--- config.mk ---
export PLATFORM = ihp-sg13g2
export DESIGN_NAME = rpn_pop_exec
export DESIGN_NICKNAME = d
export VERILOG_FILES = /design/src/rtl/rpn_defs_pkg.sv /design/src/rtl/rpn_alu.sv /design/src/rtl/rpn_pop_exec.sv
export SDC_FILE = /design/constraint.sdc
export NUM_CORES = 1
export LEC_CHECK = 0
export BUFFER_PORTS_ARGS = -buffer_cell sg13g2_buf_4
export CAP_MARGIN = 20
export CORE_ASPECT_RATIO = 0.7
export CORE_UTILIZATION = 28
export DETAILED_ROUTE_END_ITERATION = 6
export PLACE_DENSITY = 0.43
export SLEW_MARGIN = 0
export SYNTH_ARGS = -nofsm -noshare
export SYNTH_HDL_FRONTEND = slang
export SYNTH_SLANG_ARGS = --single-unit
--- constraint.sdc ---
create_clock -name CLOCK_50 -period 2.25 [get_ports CLOCK_50]
set_input_delay 0.45 -clock CLOCK_50 [delete_from_list [all_inputs] [get_ports CLOCK_50]]
set_output_delay 0.45 -clock CLOCK_50 [all_outputs]
set_load 0.1 [all_outputs]
--- src/rtl/rpn_defs_pkg.sv ---
// Shared RPN calculator definitions: word/address widths, operator codes and
// controller state encodings, used by both the push and the pop/execute paths.
package rpn_defs_pkg;

  localparam int unsigned WIDTH = 8;
  localparam int unsigned AW    = 8;

  typedef enum logic [1:0] {
    OP_ADD = 2'b00,
    OP_SUB = 2'b01,
    OP_MUL = 2'b10,
    OP_AND = 2'b11
  } op_e;

  typedef enum logic [2:0] {
    S_IDLE  = 3'd0,
    S_RD_A  = 3'd1,
    S_RD_B  = 3'd2,
    S_EXEC  = 3'd3,
    S_WRITE = 3'd4
  } state_e;

endpackage

--- src/rtl/rpn_alu.sv ---
// Combinational operator unit: y = f(b, a) where b is the second entry, a the top.
// With RPN_OVERFLOW_FLAG_EN defined, carry/borrow/high-product detection is built.
module rpn_alu
  import rpn_defs_pkg::*;
(
  input  logic [WIDTH-1:0] b,
  input  logic [WIDTH-1:0] a,
  input  op_e              op,
  output logic [WIDTH-1:0] y,
  output logic             ovf
);

`ifdef RPN_OVERFLOW_FLAG_EN
  logic [WIDTH:0]     sum;
  logic [2*WIDTH-1:0] prod;

  assign sum  = {1'b0, b} + {1'b0, a};
  assign prod = {{WIDTH{1'b0}}, b} * {{WIDTH{1'b0}}, a};

  always_comb begin
    y   = '0;
    ovf = 1'b0;
    case (op)
      OP_ADD: begin
        y   = sum[WIDTH-1:0];
        ovf = sum[WIDTH];
      end
      OP_SUB: begin
        y   = b - a;
        ovf = (a > b);
      end
      OP_MUL: begin
        y   = prod[WIDTH-1:0];
        ovf = |prod[2*WIDTH-1:WIDTH];
      end
      OP_AND: y = b & a;
      default: y = '0;
    endcase
  end
`else
  assign ovf = 1'b0;

  always_comb begin
    y = '0;
    case (op)
      OP_ADD:  y = b + a;
      OP_SUB:  y = b - a;
      OP_MUL:  y = b * a;
      OP_AND:  y = b & a;
      default: y = '0;
    endcase
  end
`endif

endmodule

--- src/rtl/rpn_pop_exec.sv ---
// Pop/execute controller: reads top two stack entries, applies the operator,
// writes the result as new top and strobes a stack-pointer decrement.
// Optional feature macro: RPN_OVERFLOW_FLAG_EN (registered ovf output).
module rpn_pop_exec
  import rpn_defs_pkg::*;
(
  input  logic             CLOCK_50,
  input  logic             reset_n,
  input  logic             op_req,
  input  logic [1:0]       op_sel,
  input  logic [AW-1:0]    sp,
  output logic [AW-1:0]    ram_addr,
  input  logic [WIDTH-1:0] ram_rdata,
  output logic             ram_we,
  output logic [WIDTH-1:0] ram_wdata,
  output logic             sp_load,
  output logic [AW-1:0]    sp_next,
  output logic             busy,
  output logic             done,
  output logic [WIDTH-1:0] result,
  output logic             err_underflow,
  output logic             ovf
);

  state_e           state, state_d;
  logic [AW-1:0]    sp_lat, sp_lat_d;
  op_e              op_lat, op_lat_d;
  logic [WIDTH-1:0] opa, opa_d;
  logic [AW-1:0]    ram_addr_d, sp_next_d;
  logic [WIDTH-1:0] ram_wdata_d, result_d;
  logic             ram_we_d, sp_load_d, busy_d, done_d, err_d;
  logic [WIDTH-1:0] alu_y;
  logic             alu_ovf;

  // Second operand is consumed straight off the RAM read port in S_EXEC.
  rpn_alu u_alu (
    .b   (ram_rdata),
    .a   (opa),
    .op  (op_lat),
    .y   (alu_y),
    .ovf (alu_ovf)
  );

`ifdef RPN_OVERFLOW_FLAG_EN
  logic ovf_d;
`endif

  always_ff @(posedge CLOCK_50) begin
    if (!reset_n) begin
      state         <= S_IDLE;
      sp_lat        <= '0;
      op_lat        <= OP_ADD;
      opa           <= '0;
      ram_addr      <= '0;
      ram_we        <= 1'b0;
      ram_wdata     <= '0;
      sp_load       <= 1'b0;
      sp_next       <= '0;
      busy          <= 1'b0;
      done          <= 1'b0;
      result        <= '0;
      err_underflow <= 1'b0;
`ifdef RPN_OVERFLOW_FLAG_EN
      ovf           <= 1'b0;
`endif
    end else begin
      state         <= state_d;
      sp_lat        <= sp_lat_d;
      op_lat        <= op_lat_d;
      opa           <= opa_d;
      ram_addr      <= ram_addr_d;
      ram_we        <= ram_we_d;
      ram_wdata     <= ram_wdata_d;
      sp_load       <= sp_load_d;
      sp_next       <= sp_next_d;
      busy          <= busy_d;
      done          <= done_d;
      result        <= result_d;
      err_underflow <= err_d;
`ifdef RPN_OVERFLOW_FLAG_EN
      ovf           <= ovf_d;
`endif
    end
  end

`ifndef RPN_OVERFLOW_FLAG_EN
  assign ovf = alu_ovf;
`endif

  // Next-state and next-output values; outputs land one edge later.
  always_comb begin
    state_d     = state;
    sp_lat_d    = sp_lat;
    op_lat_d    = op_lat;
    opa_d       = opa;
    ram_addr_d  = ram_addr;
    ram_we_d    = 1'b0;
    ram_wdata_d = ram_wdata;
    sp_load_d   = 1'b0;
    sp_next_d   = sp_next;
    busy_d      = 1'b0;
    done_d      = 1'b0;
    result_d    = result;
    err_d       = err_underflow;
`ifdef RPN_OVERFLOW_FLAG_EN
    ovf_d       = ovf;
`endif
    case (state)
      S_IDLE: begin
        if (op_req) begin
          if (sp >= AW'(2)) begin
            state_d    = S_RD_A;
            sp_lat_d   = sp;
            op_lat_d   = op_e'(op_sel);
            err_d      = 1'b0;
            ram_addr_d = sp - AW'(1);
            busy_d     = 1'b1;
          end else begin
            err_d = 1'b1;
          end
        end
      end
      S_RD_A: begin
        state_d    = S_RD_B;
        ram_addr_d = sp_lat - AW'(2);
        busy_d     = 1'b1;
      end
      S_RD_B: begin
        state_d = S_EXEC;
        opa_d   = ram_rdata;
        busy_d  = 1'b1;
      end
      S_EXEC: begin
        state_d     = S_WRITE;
        busy_d      = 1'b1;
        ram_we_d    = 1'b1;
        ram_addr_d  = sp_lat - AW'(2);
        ram_wdata_d = alu_y;
        result_d    = alu_y;
        sp_load_d   = 1'b1;
        sp_next_d   = sp_lat - AW'(1);
        done_d      = 1'b1;
`ifdef RPN_OVERFLOW_FLAG_EN
        ovf_d       = alu_ovf;
`endif
      end
      S_WRITE: state_d = S_IDLE;
      default: state_d = S_IDLE;
    endcase
  end

endmodule

# Yosys cells after proc, flatten, opt, wreduce, memory -nomap -nowiden
# Cells that the tools add are included.
[word_totals]
ramBits = 0
romBits = 0
reg_bits = 48
out_inout_bits = 38
latchBits = 0
memories = 0
elab_cells = 47
input_bits = 21
[classes]
addsub = 5
n_eq_ne = 8
n_mux = 12
n_reduce_logical = 9
n_div = 0
multipliers = 1
shift = 0
n_lt_le_gt_ge = 1
n_bitwise = 1
[op_table]
columns = ["cell", "n"]
rows = [
  ["case mux 8 bit (4 select lines)", 1],
  ["two-way mux 8 bit", 2],
  ["case mux 8 bit (2 select lines)", 1],
  ["subtractor 8 x 1 -> 8 bit (second input constant)", 2],
  ["case mux 3 bit (4 select lines)", 1],
  ["adder 8 bit", 1],
  ["bitwise AND 8 bit", 1],
  [">= comparator 8 x 2 -> 1 bit (second input constant)", 1],
  ["multiplier 8 x 8 -> 8 bit", 1],
  ["subtractor 8 x 2 -> 8 bit (second input constant)", 1],
  ["subtractor 8 bit", 1],
  ["== test 3 x 2 -> 1 bit (second input constant)", 2],
  ["two-way mux 3 bit", 2],
  ["AND reduction 3 bit", 2],
  ["== test 2 bit (second input constant)", 2],
  ["two-way mux 1 bit", 4],
  ["inequality test 2 bit (second input constant)", 2],
  ["AND reduction 2 bit", 2],
  ["== test 3 x 1 -> 1 bit (second input constant)", 1],
  ["zero test 3 bit", 1],
  ["OR reduction 3 bit", 1],
  ["== test 2 x 1 -> 1 bit (second input constant)", 1],
  ["zero test 2 bit", 1],
  ["case mux 1 bit (2 select lines)", 1],
  ["2 further kinds", 2],
]

# Depth between registers and ports, before layout
# Gate-level depths: netlist of the first run.
[depth]
depth_word = 4
depth_mapped = 14
mapped_depth_nobuf = 12

# By module
# Synthesis of the first run repeated with hierarchy kept, for this count alone.
[unflattened]
hier_cells = 571
area_unflattened_um2 = 7477.0
[by_module_without_submodules]
columns = ["module", "cells_per_inst", "area_per_inst_um2", "n_inst", "seq_area_each_um2"]
rows = [
  ["rpn_pop_exec", 272, 4399.9, 1, 2351.5],
  ["rpn_alu", 299, 3077.1, 1, 0.0],
]

# Least setup slack after synthesis of the first run
# Ideal clock, no wire load.
[synth_timing]
path_type = "input-to-reg"
from = "input ram_rdata[2]"
to = "register result[7]"
path_buffers = 2
t_required_ps = 2127
stages = 14
arrival_ps = 1812
path_slack_ps = 316
setup_time_ps = 123
path_cell_list = "buf_8 -> buf_8 -> nand4_1 -> o21ai_1 -> xnor2_1 -> nand3_1 -> and3_1 -> o21ai_1 -> nand4_1 -> a21oi_2 -> xnor2_1 -> nor2_1 -> o21ai_1 -> o21ai_1"
[synth_between]
elab_chain_cells = 2
word_cells_on_any_way = 4
cone_classes = "add/sub: 2; mul: 1; mux: 1"
[synth_lines]
columns = ["item", "line", "source"]
rows = [
  ["start, declared", "rpn_pop_exec.sv:13", "input logic [WIDTH-1:0] ram_rdata,"],
  ["multiplier 8 x 8 -> 8 bit, or another cell as far along", "rpn_alu.sv:48", "OP_MUL: y = b * a;"],
  ["case mux 8 bit (4 select lines) *", "rpn_alu.sv:45", "case (op)"],
  ["end signal, assigned", "rpn_pop_exec.sv:78", "result <= result_d;"],
  ["end, declared", "rpn_pop_exec.sv:20", "output logic [WIDTH-1:0] result,"],
]
# Every way passes the cells marked *; elsewhere a longest branch is shown, timed or not.
# A chain may end at the register's enable or synchronous reset.

# Worst setup path in the final report of the first run
[layout_timing]
from = "input ram_rdata[1]"
to = "register result[7]"
# Same word-level chain as after synthesis.

==> results of run 1 <==
-- Yosys cell counts, types with 4 or more instances --
library cell,count,area [um^2]
dfrbpq_1,48,2351
nor2_1,32,232.2
a21oi_1,33,299.4
buf_8,12,283.0
and2_1,45,408.2
a22oi_1,11,119.3
nand4_1,8,87.09
nand3_1,16,145.2
nor2b_1,14,127.0
nand2b_1,15,136.1
buf_2,5,45.36
xnor2_1,56,812.9
inv_1,10,54.43
or2_1,9,81.65
nor3_1,16,145.2
buf_1,33,239.5
mux2_1,24,435.5
nand2_1,66,479.0
o21ai_1,61,553.4
and3_1,4,50.80
a21o_1,6,76.20
xor2_1,15,217.7
-- cell families (layout without fill, tap and decap cells) --
kind of cell	Yosys count	count (layout)	synth area share
xor+xnor	71	71	0.1336
mux	24	24	0.05643
simple gates	241	241	0.2723
other cells	2	49	0.001881
compound gates	115	115	0.1434
flops	48	48	0.3047
buf+inv	64	138	0.08771
-- flip-flops by register name (all words and copies together), names as in the netlist --
| register | count |
|---|---|
| sp_lat | 8 |
| err_underflow | 1 |
| op_lat | 2 |
| opa | 8 |
| result | 8 |
| state | 3 |
| busy | 1 |
| done | 1 |
| ram_addr | 8 |
| sp_next | 8 |
-- stage by stage --
stage | power [mW] | setup WS [ns] | utilization | cells | hold WS [ns]
6_report | 2.821 | 0.1771 | 0.3322 | 686 | 0.3343
5_1_grt | 2.979 | 0.005759 | 0.3322 | 686 | 0.3747
4_1_cts | 2.847 | 0.1711 | 0.3314 | 684 | 0.3362
3_5_place_dp | 2.316 | 0.004500 | 0.3236 | 675 | 0.3251
3_3_place_gp | 2.317 | 0.07459 | 0.3236 | 675 | 0.3279
2_1_floorplan | 2.086 | 0.3159 | - | 612 | 0.3112
-- worst min-delay path by stage --
stage,start,endpoint,slack [ns],depth (start not counted)
after global routing,state[1]$_SDFFE_PN0P_,state[1]$_SDFFE_PN0P_,0.37,2
after CTS,ram_addr[1]$_SDFFE_PN0P_,ram_addr[1]$_SDFFE_PN0P_,0.34,2
after detailed placement,ram_addr[1]$_SDFFE_PN0P_,ram_addr[1]$_SDFFE_PN0P_,0.33,2
final,ram_addr[1]$_SDFFE_PN0P_,ram_addr[1]$_SDFFE_PN0P_,0.33,2
after global placement,state[1]$_SDFFE_PN0P_,state[1]$_SDFFE_PN0P_,0.33,2
after floorplan,state[1]$_SDFFE_PN0P_,state[1]$_SDFFE_PN0P_,0.31,2
-- tightest hold or removal path: stages, from the launching register on --
cell,delay [ns]
dfrbpq_1,0.18
o21ai_1,0.09
nor2b_1,0.03
-- timing repair --
item                                    in CTS  in global routing
resized for setup                            0                  2
endpoints found under the setup margin       0                  2
setup buffers                                0                  2
-- power groups by stage --
stage	registers (mW)	logic, mW	clock network (mW)
5_1_grt	1.32	1.08	0.575
3_5_place_dp	1.33	0.988	0
4_1_cts	1.32	0.990	0.539
6_report	1.32	0.988	0.517
2_1_floorplan	1.46	0.630	0
3_3_place_gp	1.33	0.990	0
-- routing by layer --
layer / share of wire / vias to the layer above / global-route usage
Metal5: 0 / - / 0
Metal4: 0.0073 / 0 / 0
Metal3: 0.54 / 28 / 0.1131
Metal2: 0.45 / 1724 / 0.1127
Metal1: - / 2104 / -
-- area by class of cell --
| class | instances | area share |
|---|---|---|
| timing repair buffer | 118 | 0.1427 |
| sequential | 48 | 0.2632 |
| multi-input combinational | 451 | 0.5232 |
| clock buffer | 9 | 0.02375 |
| inverter | 11 | 0.007307 |
| tie | 49 | 0.03978 |
==> run summary, run 1 <==
clock network fraction of total power: 0.183
Startpoint Class: input pin
DPL Wire Length: 14170 um
commonest non-fill, non-tap cell in the layout: nand2_1
CP max stage cell: o21ai_1
register area share after synthesis: 0.3047
Combinational Power Share: 0.350
Post-Layout Inst Area: 8940 um^2
worst r2r path cells: 13
Worst Skew: 0.004843 ns
nets: 709
reg2reg start: opa[2]$_SDFFE_PN0P_
number of global-route vias before repair: 4114
sequential power share: 0.467
Placed Area: 8707 um^2
CP Capture Type: register
P_sw: 0.8817 mW
internal reg-to-reg setup slack: 0.20 ns
DRC: 0
critical path endpoint: result[7]$_SDFFE_PN0P_
Metal4 Routed Length: 124 um
Core Region: 26910 um^2
routed wire length: 16980 um
WS Path Type: in -> reg
post-route antenna net violation count: 0
Metal2 wire length: 7640 um
Mapped Cells: 565
footprint of the multi-input gates: 4678 um^2
clk buf depth: 2
all-layer global routing usage: 0.05672
Worst path max stage delay: 0.19 ns
Clk Latency, worst-skew pair: 0.18 ns
first-pass GRT wire length: 26680 um
Distinct cells, synth: 37
period utilization: 0.9213
mapped cell area: 7717 um^2
Worst-path clk slew: 0.03 ns
clock root cell: buf_8
Crit path arrival time: 2.11 ns
setup violators final: 0
Pre-antenna DRT Iters: 4
ant diodes: 0
Critical Path RT: 2.29 ns
max_slew headroom: 0.7584
DR vias: 3856
endpoints failing hold: 0
max-cap viol count: 0
Synth Area per Inst: 13.66 um^2
Critical path buffers and inverters: 3
critical path depth: 15
most frequent CP cell: o21ai_1
Area Growth Syn to Fin: 15.85%
TritonCTS Buffers: 9
crit path from: ram_rdata[1]
Die Width: 233.4 um
CTS tree: built
Worst Tran Pin Value: 0.6057 ns
Pleak: 1153 nW
Crit Path Max Fanout: 8
status: finished clean
row count: 36
P_int: 1.938 mW
pins over their fanout limit: 0
Pwr per Cell Area: 315.5 nW/um^2
Slew Limit Fails: 0
Final Wtd Congestion: 0.4671
initial antenna violation count: 0
crit-path cells: buf_4, buf_1, a21oi_1, nand3_1, nand3_1, o21ai_1, a21oi_1, nor3_2, buf_1, o21ai_1, nand2_1, a21oi_1, o21ai_1, nand2b_1, o21ai_1
HP Class: reg -> reg
TAP cells: 0
total grt overflow: 0
top_reg_cell synth: dfrbpq_1
register area: 2353 um^2
io pins: 59
largest net degree at the start of global routing: 9
commonest non-fill, non-tap cells in the layout: nand2_1, o21ai_1, buf_1, buf_4, xnor2_1
initial DRC count: 143
#FFs+latches synth: 48
Metal3 WL: 9212 um
CTS H-tree depth: 3
die footprint: 40590 um^2
port buffer count: 57
TritonCTS Sinks: 48
maximum clock rate: 482.4 MHz
synthesis warning total: 1
DIE HEIGHT: 173.9 um
DR WL/cell: 24.75 um
Initial Utilization: 0.2867
ratio of cells with drive above 1 in the final layout: 0.1195
Fill cells: 1855
RSZ-0062 raised after global routing: no
maximum vdd drop: 3819 uV
worst reg2reg endpoint: result[7]$_SDFFE_PN0P_
sw frac: 0.3126
Via-to-Cell Ratio: 5.621
Hold-fix buffers, CTS: 0
final setup TNS: 0 ns
crit-path leading delay family: compound AO/OA/AOI/OAI gates
Tmin final: 2.073 ns
No activity file was read; power rests on OpenSTA's default activity.
==> run 2: changes to the inputs <==
--- a/config.mk
+++ b/config.mk
@@ -12,2 +12,3 @@
 export DETAILED_ROUTE_END_ITERATION = 6
+export HOLD_SLACK_MARGIN = 0.05
 export PLACE_DENSITY = 0.43
==> constraint.sdc (replaced) <==
create_clock -name CLOCK_50 -period 2.25 [get_ports CLOCK_50]
set_input_delay 0.1125 -clock CLOCK_50 [delete_from_list [all_inputs] [get_ports CLOCK_50]]
set_output_delay 0.1125 -clock CLOCK_50 [all_outputs]
set_load 0.1 [all_outputs]
==> run 2 against run 1 <==
  * Final cell count fell by 1.5%
  * Core utilization fell by 0.22 points
  * Routed wire length rose by 1.5%
  * Combinational power barely moved
  * Via count rose by 1.3%
  * Sequential power barely moved
  * Count of clock-buffer cells in the layout did not move
  * Non-clock buffer count fell by 10
  * Worst setup slack improved by 0.024 ns
  * Sequential share of layout area rose by 0.15 points
  * Global-route usage rose by 0.090 points
  * Worst hold slack got worse by 0.22 ns
  * Largest cell class unchanged
==> run summary, run 2 (synthesized netlist as in run 1, its figures left out) <==
sw frac: 0.3148 (+0.002187)
status: finished clean
Worst Skew: 0.004625 ns (-0.0002189 ns)
maximum clock rate: 488.1 MHz (+1.2%)
clock network fraction of total power: 0.184 (about the same)
TritonCTS Buffers: 9 (unchanged)
sequential power share: 0.466 (about the same)
number of global-route vias before repair: 4116 (+0.049%)
largest net degree at the start of global routing: 9 (unchanged)
Worst-path clk slew: 0.03 ns (about the same)
port buffer count: 57 (unchanged)
routed wire length: 17240 um (+1.5%)
pins over their fanout limit: 0 (unchanged)
nets: 699 (-1.4%)
maximum vdd drop: 3127 uV (-18%)
commonest non-fill, non-tap cell in the layout: nand2_1
WS Path Type: reg -> reg
Initial Utilization: 0.2867 (unchanged)
CTS tree: built
TAP cells: 0 (unchanged)
row count: 36 (unchanged)
Combinational Power Share: 0.350 (about the same)
P_sw: 0.8900 mW (+0.94%)
final setup TNS: 0 ns (unchanged)
max_slew headroom: 0.8663 (+0.1079)
Crit Path Max Fanout: 8 (unchanged)
setup violators final: 0 (unchanged)
DIE HEIGHT: 173.9 um (unchanged)
DPL Wire Length: 14350 um (+1.2%)
Pre-antenna DRT Iters: 4 (unchanged)
all-layer global routing usage: 0.05762 (+0.0008980)
period utilization: 0.9106 (-0.01067)
Worst Tran Pin Value: 0.3351 ns (-0.2706 ns)
critical path depth: 13 (-2)
first-pass GRT wire length: 27080 um (+1.5%)
CP Capture Type: register
initial antenna violation count: 0 (unchanged)
clock root cell: buf_8
DR vias: 3907 (+1.3%)
Tmin final: 2.049 ns (-0.02400 ns)
Pleak: 1156 nW (+0.31%)
Pwr per Cell Area: 318.3 nW/um^2 (+0.89%)
Clk Latency, worst-skew pair: 0.18 ns (about the same)
DRC: 0 (unchanged)
internal reg-to-reg setup slack: 0.20 ns (about the same)
post-route antenna net violation count: 0 (unchanged)
endpoints failing hold: 0 (unchanged)
Metal3 WL: 9410 um (+2.1%)
register area: 2351 um^2 (about the same)
ratio of cells with drive above 1 in the final layout: 0.1228 (+0.003248)
crit-path leading delay family: XOR/XNOR gates
reg2reg start: opa[4]$_SDFFE_PN0P_
RSZ-0062 raised after global routing: no
Startpoint Class: register
P_int: 1.936 mW (about the same)
Critical Path RT: 2.30 ns (about the same)
worst r2r path cells: 13 (unchanged)
io pins: 59 (unchanged)
CP max stage cell: dfrbpq_1
total grt overflow: 0 (unchanged)
worst reg2reg endpoint: result[7]$_SDFFE_PN0P_
crit path from: opa[4]$_SDFFE_PN0P_
Die Width: 233.4 um (unchanged)
Critical path buffers and inverters: 1 (-2)
Worst path max stage delay: 0.30 ns (+0.11 ns)
Fill cells: 1845 (-0.54%)
TritonCTS Sinks: 48 (unchanged)
Metal4 Routed Length: 162 um (+31%)
final hold slack: 0.1171 ns (-0.2173 ns)
Core Region: 26910 um^2 (unchanged)
initial DRC count: 205 (+43%)
die footprint: 40590 um^2 (unchanged)
Area Growth Syn to Fin: 15.10%
Placed Area: 8629 um^2 (-0.90%)
Crit path arrival time: 2.10 ns (about the same)
ant diodes: 0 (unchanged)
clk buf depth: 2 (unchanged)
Hold-fix buffers, CTS: 0 (unchanged)
Slew Limit Fails: 0 (unchanged)
DR WL/cell: 25.50 um (+3.0%)
most frequent CP cell: xnor2_1
max-cap viol count: 0 (unchanged)
commonest non-fill, non-tap cells in the layout: nand2_1, o21ai_1, buf_4, xnor2_1
Via-to-Cell Ratio: 5.780 (+2.8%)
Post-Layout Inst Area: 8881 um^2 (-0.65%)
footprint of the multi-input gates: 4674 um^2 (about the same)
HP Class: in -> reg
Metal2 wire length: 7659 um (+0.25%)
critical path endpoint: result[7]$_SDFFE_PN0P_
Final Wtd Congestion: 0.4724 (+1.1%)
crit-path cells: nand2_2, xnor2_1, xnor2_1, xnor2_1, buf_2, a21oi_1, o21ai_1, nand4_1, a21oi_2, xnor2_1, nor2_1, o21ai_1, o21ai_1
CTS H-tree depth: 3 (unchanged)
-- run 2: cell count changes in the layout (fill, tap and decap cells not counted), sizes merged --
cell | before | now
buf | 127 | 117
-- run 2: through the flow --
stage          total power [mW]  cells  setup WS (ns)    util
2_1_floorplan             2.086    612         0.5553       -
3_3_place_gp              2.308    662         0.1369  0.3207
3_5_place_dp              2.312    662         0.1159  0.3207
4_1_cts                   2.851    671         0.1215  0.3285
5_1_grt                   2.983    676       0.004688  0.3300
6_report                  2.827    676         0.2011  0.3300
-- run 2: worst min-delay path by stage --
stage / start / to / cells past startpoint
after floorplan: reset_n / result[3]$_SDFFE_PN0P_ / 3
after global placement: reset_n / sp_next[7]$_SDFFE_PN0P_ / 2
after detailed placement: reset_n / sp_lat[4]$_SDFFE_PN0P_ / 2
after CTS: reset_n / sp_lat[3]$_SDFFE_PN0P_ / 2
after global routing: reset_n / sp_lat[3]$_SDFFE_PN0P_ / 2
final: reset_n / sp_lat[3]$_SDFFE_PN0P_ / 2
-- run 2: per-layer routing --
layer | part of all wire | GRT usage | vias up
Metal2 | 0.44 | 0.1149 | 1779
Metal1 | - | - | 2086
Metal3 | 0.55 | 0.1146 | 40
Metal5 | 0.00017 | 0 | -
Metal4 | 0.0094 | 0 | 2
-- run 2: cell type report --
class                   count  share of cell area
flip-flops and latches     48              0.2648
tie cells                  49             0.04004
multi-input cells         451              0.5263
repair buffers            108              0.1377
clock buffers               9             0.02390
inverters                  11            0.007354
-- run 2: repair_timing --
action	CTS	global route
endpoints found under the setup margin	0	2
setup buffers	0	5
resized for setup	0	1
-- run 2: power groups by stage --
stage | logic (mW) | clock network (mW) | registers [mW]
2_1_floorplan | 0.630 | 0 | 1.46
3_3_place_gp | 0.980 | 0 | 1.33
3_5_place_dp | 0.983 | 0 | 1.33
4_1_cts | 0.988 | 0.545 | 1.32
5_1_grt | 1.08 | 0.576 | 1.33
6_report | 0.988 | 0.521 | 1.32
==> run 3: changes to the inputs <==
Settings changed: CORE_UTILIZATION 28 to 35, PLACE_DENSITY 0.43 to 0.51.
==> run 3 against run 2 <==
  * First-iteration DRC count fell by 7.3%
  * Via count fell by 0.46%
  * Count of clock-buffer cells in the layout did not move
  * Clock power barely moved
  * Global-route usage up 1.1 points
  * Sequential power hardly changed
  * Combinational power shrank 0.8%
  * Power shrank 0.54%
  * Maximum frequency grew 0.79%
  * Core utilization is 8.5 points higher
  * Critical endpoint unchanged
  * Highest routed layer is now Metal4
==> run summary, run 3 (synthesized netlist as in run 1, its figures left out) <==
Hold-fix buffers, CTS: 0 (unchanged)
Pwr per Cell Area: 316.3 nW/um^2 (-0.64%)
Metal4 Routed Length: 107 um (-34%)
setup violators final: 0 (unchanged)
post-route antenna net violation count: 0 (unchanged)
register area: 2351 um^2 (unchanged)
Metal3 WL: 8493 um (-9.7%)
DRC: 0 (unchanged)
Tmin final: 2.033 ns (-0.01600 ns)
endpoints failing hold: 0 (unchanged)
internal reg-to-reg setup slack: 0.22 ns (+0.02 ns)
max-cap viol count: 0 (unchanged)
port buffer count: 57 (unchanged)
Pleak: 821.2 nW (-29%)
Crit Path Max Fanout: 8 (unchanged)
TritonCTS Sinks: 48 (unchanged)
reg2reg start: opa[2]$_SDFFE_PN0P_
row count: 32 (-11%)
WS Path Type: reg -> reg
CP max stage cell: dfrbpq_1
pins over their fanout limit: 0 (unchanged)
final hold slack: 0.1142 ns (-0.002866 ns)
ratio of cells with drive above 1 in the final layout: 0.1196 (-0.003136)
Pre-antenna DRT Iters: 4 (unchanged)
ant diodes: 0 (unchanged)
power consumption: 2.812 mW (-0.54%)
period utilization: 0.9035 (-0.007112)
io pins: 59 (unchanged)
maximum vdd drop: 3773 uV (+21%)
Die Width: 212.5 um (-9.0%)
Area Growth Syn to Fin: 15.21%
crit path from: opa[2]$_SDFFE_PN0P_
worst reg2reg endpoint: result[7]$_SDFFE_PN0P_
HP Start: reset_n
max layer used: Metal4
status: finished clean
Crit path arrival time: 2.08 ns (-0.02 ns)
Worst-path clk slew: 0.03 ns (about the same)
Clk Latency, worst-skew pair: 0.18 ns (about the same)
all-layer global routing usage: 0.06881 (+0.01120)
commonest non-fill, non-tap cells in the layout: nand2_1, o21ai_1, buf_4, xnor2_1
Metal2 wire length: 8068 um (+5.3%)
critical path depth: 13 (unchanged)
CP Capture Type: register
clock root cell: buf_8
DIE HEIGHT: 159.2 um (-8.4%)
DR vias: 3889 (-0.46%)
commonest non-fill, non-tap cell in the layout: nand2_1
initial DRC count: 190 (-7.3%)
number of global-route vias before repair: 4125 (+0.22%)
Initial Utilization: 0.3602 (+0.07343)
HP Class: in -> reg
initial antenna violation count: 0 (unchanged)
CTS H-tree depth: 3 (unchanged)
Worst path max stage delay: 0.20 ns (-0.10 ns)
Worst Tran Pin Value: 0.3293 ns (-0.005783 ns)
maximum clock rate: 491.9 MHz (+0.79%)
DPL Wire Length: 13790 um (-3.9%)
critical path endpoint: result[7]$_SDFFE_PN0P_
Critical Path RT: 2.30 ns (about the same)
postcts setup bufs: 0 (unchanged)
Fill cells: 1385 (-25%)
largest net degree at the start of global routing: 9 (unchanged)
clk buf depth: 2 (unchanged)
TritonCTS Buffers: 9 (unchanged)
Core Region: 21420 um^2 (-20%)
most frequent CP cell: o21ai_1
Final Wtd Congestion: 0.4825 (+2.1%)
Startpoint Class: register
DR WL/cell: 24.62 um (-3.4%)
crit-path leading delay family: compound AO/OA/AOI/OAI gates
nets: 700 (+0.14%)
footprint of the multi-input gates: 4674 um^2 (unchanged)
first-pass GRT wire length: 27320 um (+0.90%)
CTS tree: built
Via-to-Cell Ratio: 5.744 (-0.61%)
crit-path cells: buf_1, a22oi_1, o21ai_1, xor2_1, o21ai_1, nand2_1, nor4_1, a221oi_1, xnor2_1, xnor2_1, nor2_1, o21ai_1, o21ai_1
routed wire length: 16670 um (-3.3%)
TAP cells: 0 (unchanged)
Worst Skew: 0.005122 ns (+0.0004975 ns)
die footprint: 33830 um^2 (-17%)
Critical path buffers and inverters: 1 (unchanged)
total grt overflow: 0 (unchanged)
Slew Limit Fails: 0 (unchanged)
worst r2r path cells: 13 (unchanged)
max_slew headroom: 0.8687 (+0.002307)
post-CTS sizing: 0 (unchanged)
==> run 3: final cells by class <==
cell class,instances,area share
clock buffer,9,0.02388
inverter,11,0.007347
multi-input combinational,451,0.5257
sequential,48,0.2645
tie,49,0.04000
timing repair buffer,109,0.1386
==> run 3: worst reg2reg max path, stage delays in order (launching register included) <==
cell and delay [ns]:
dfrbpq_1 0.20, buf_1 0.17, a22oi_1 0.11, o21ai_1 0.19
xor2_1 0.17, o21ai_1 0.15, nand2_1 0.15, nor4_1 0.17
a221oi_1 0.08, xnor2_1 0.15, xnor2_1 0.12, nor2_1 0.07
o21ai_1 0.07, o21ai_1 0.08
==> run 3: layer usage <==
layer,vias up,GRT usage
Metal2,1761,0.1503
Metal1,2091,-
Metal4,0,0
Metal3,37,0.1265
Metal5,-,0
==> run 3: worst min-delay path by stage <==
| stage | to | slack, ns | cells past startpoint |
|---|---|---|---|
| 2_1_floorplan | result[3]$_SDFFE_PN0P_ | 0.31 | 3 |
| 3_3_place_gp | sp_lat[4]$_SDFFE_PN0P_ | 0.29 | 2 |
| 3_5_place_dp | sp_lat[4]$_SDFFE_PN0P_ | 0.30 | 2 |
| 4_1_cts | sp_lat[4]$_SDFFE_PN0P_ | 0.10 | 2 |
| 5_1_grt | sp_lat[4]$_SDFFE_PN0P_ | 0.09 | 2 |
| 6_report | sp_lat[4]$_SDFFE_PN0P_ | 0.11 | 2 |
==> run 3: stage by stage <==
stage | setup slack [ns] | setup TNS [ns] | cell area (um^2) | util | cells
2_1_floorplan | 0.5553 | 0 | 8058 | - | 612
3_3_place_gp | 0.1714 | 0 | 8631 | 0.4029 | 664
3_5_place_dp | 0.2076 | 0 | 8631 | 0.4029 | 664
4_1_cts | 0.2138 | 0 | 8843 | 0.4128 | 673
5_1_grt | -0.0007212 | -0.0007212 | 8891 | 0.4150 | 677
6_report | 0.2171 | 0 | 8891 | 0.4150 | 677
==> run 3: power breakdown <==
group	internal (mW)	switching, mW	total, mW
Clock	0.294	0.223	0.518
Sequential	1.26	0.0512	1.31
Combinational	0.382	0.598	0.980
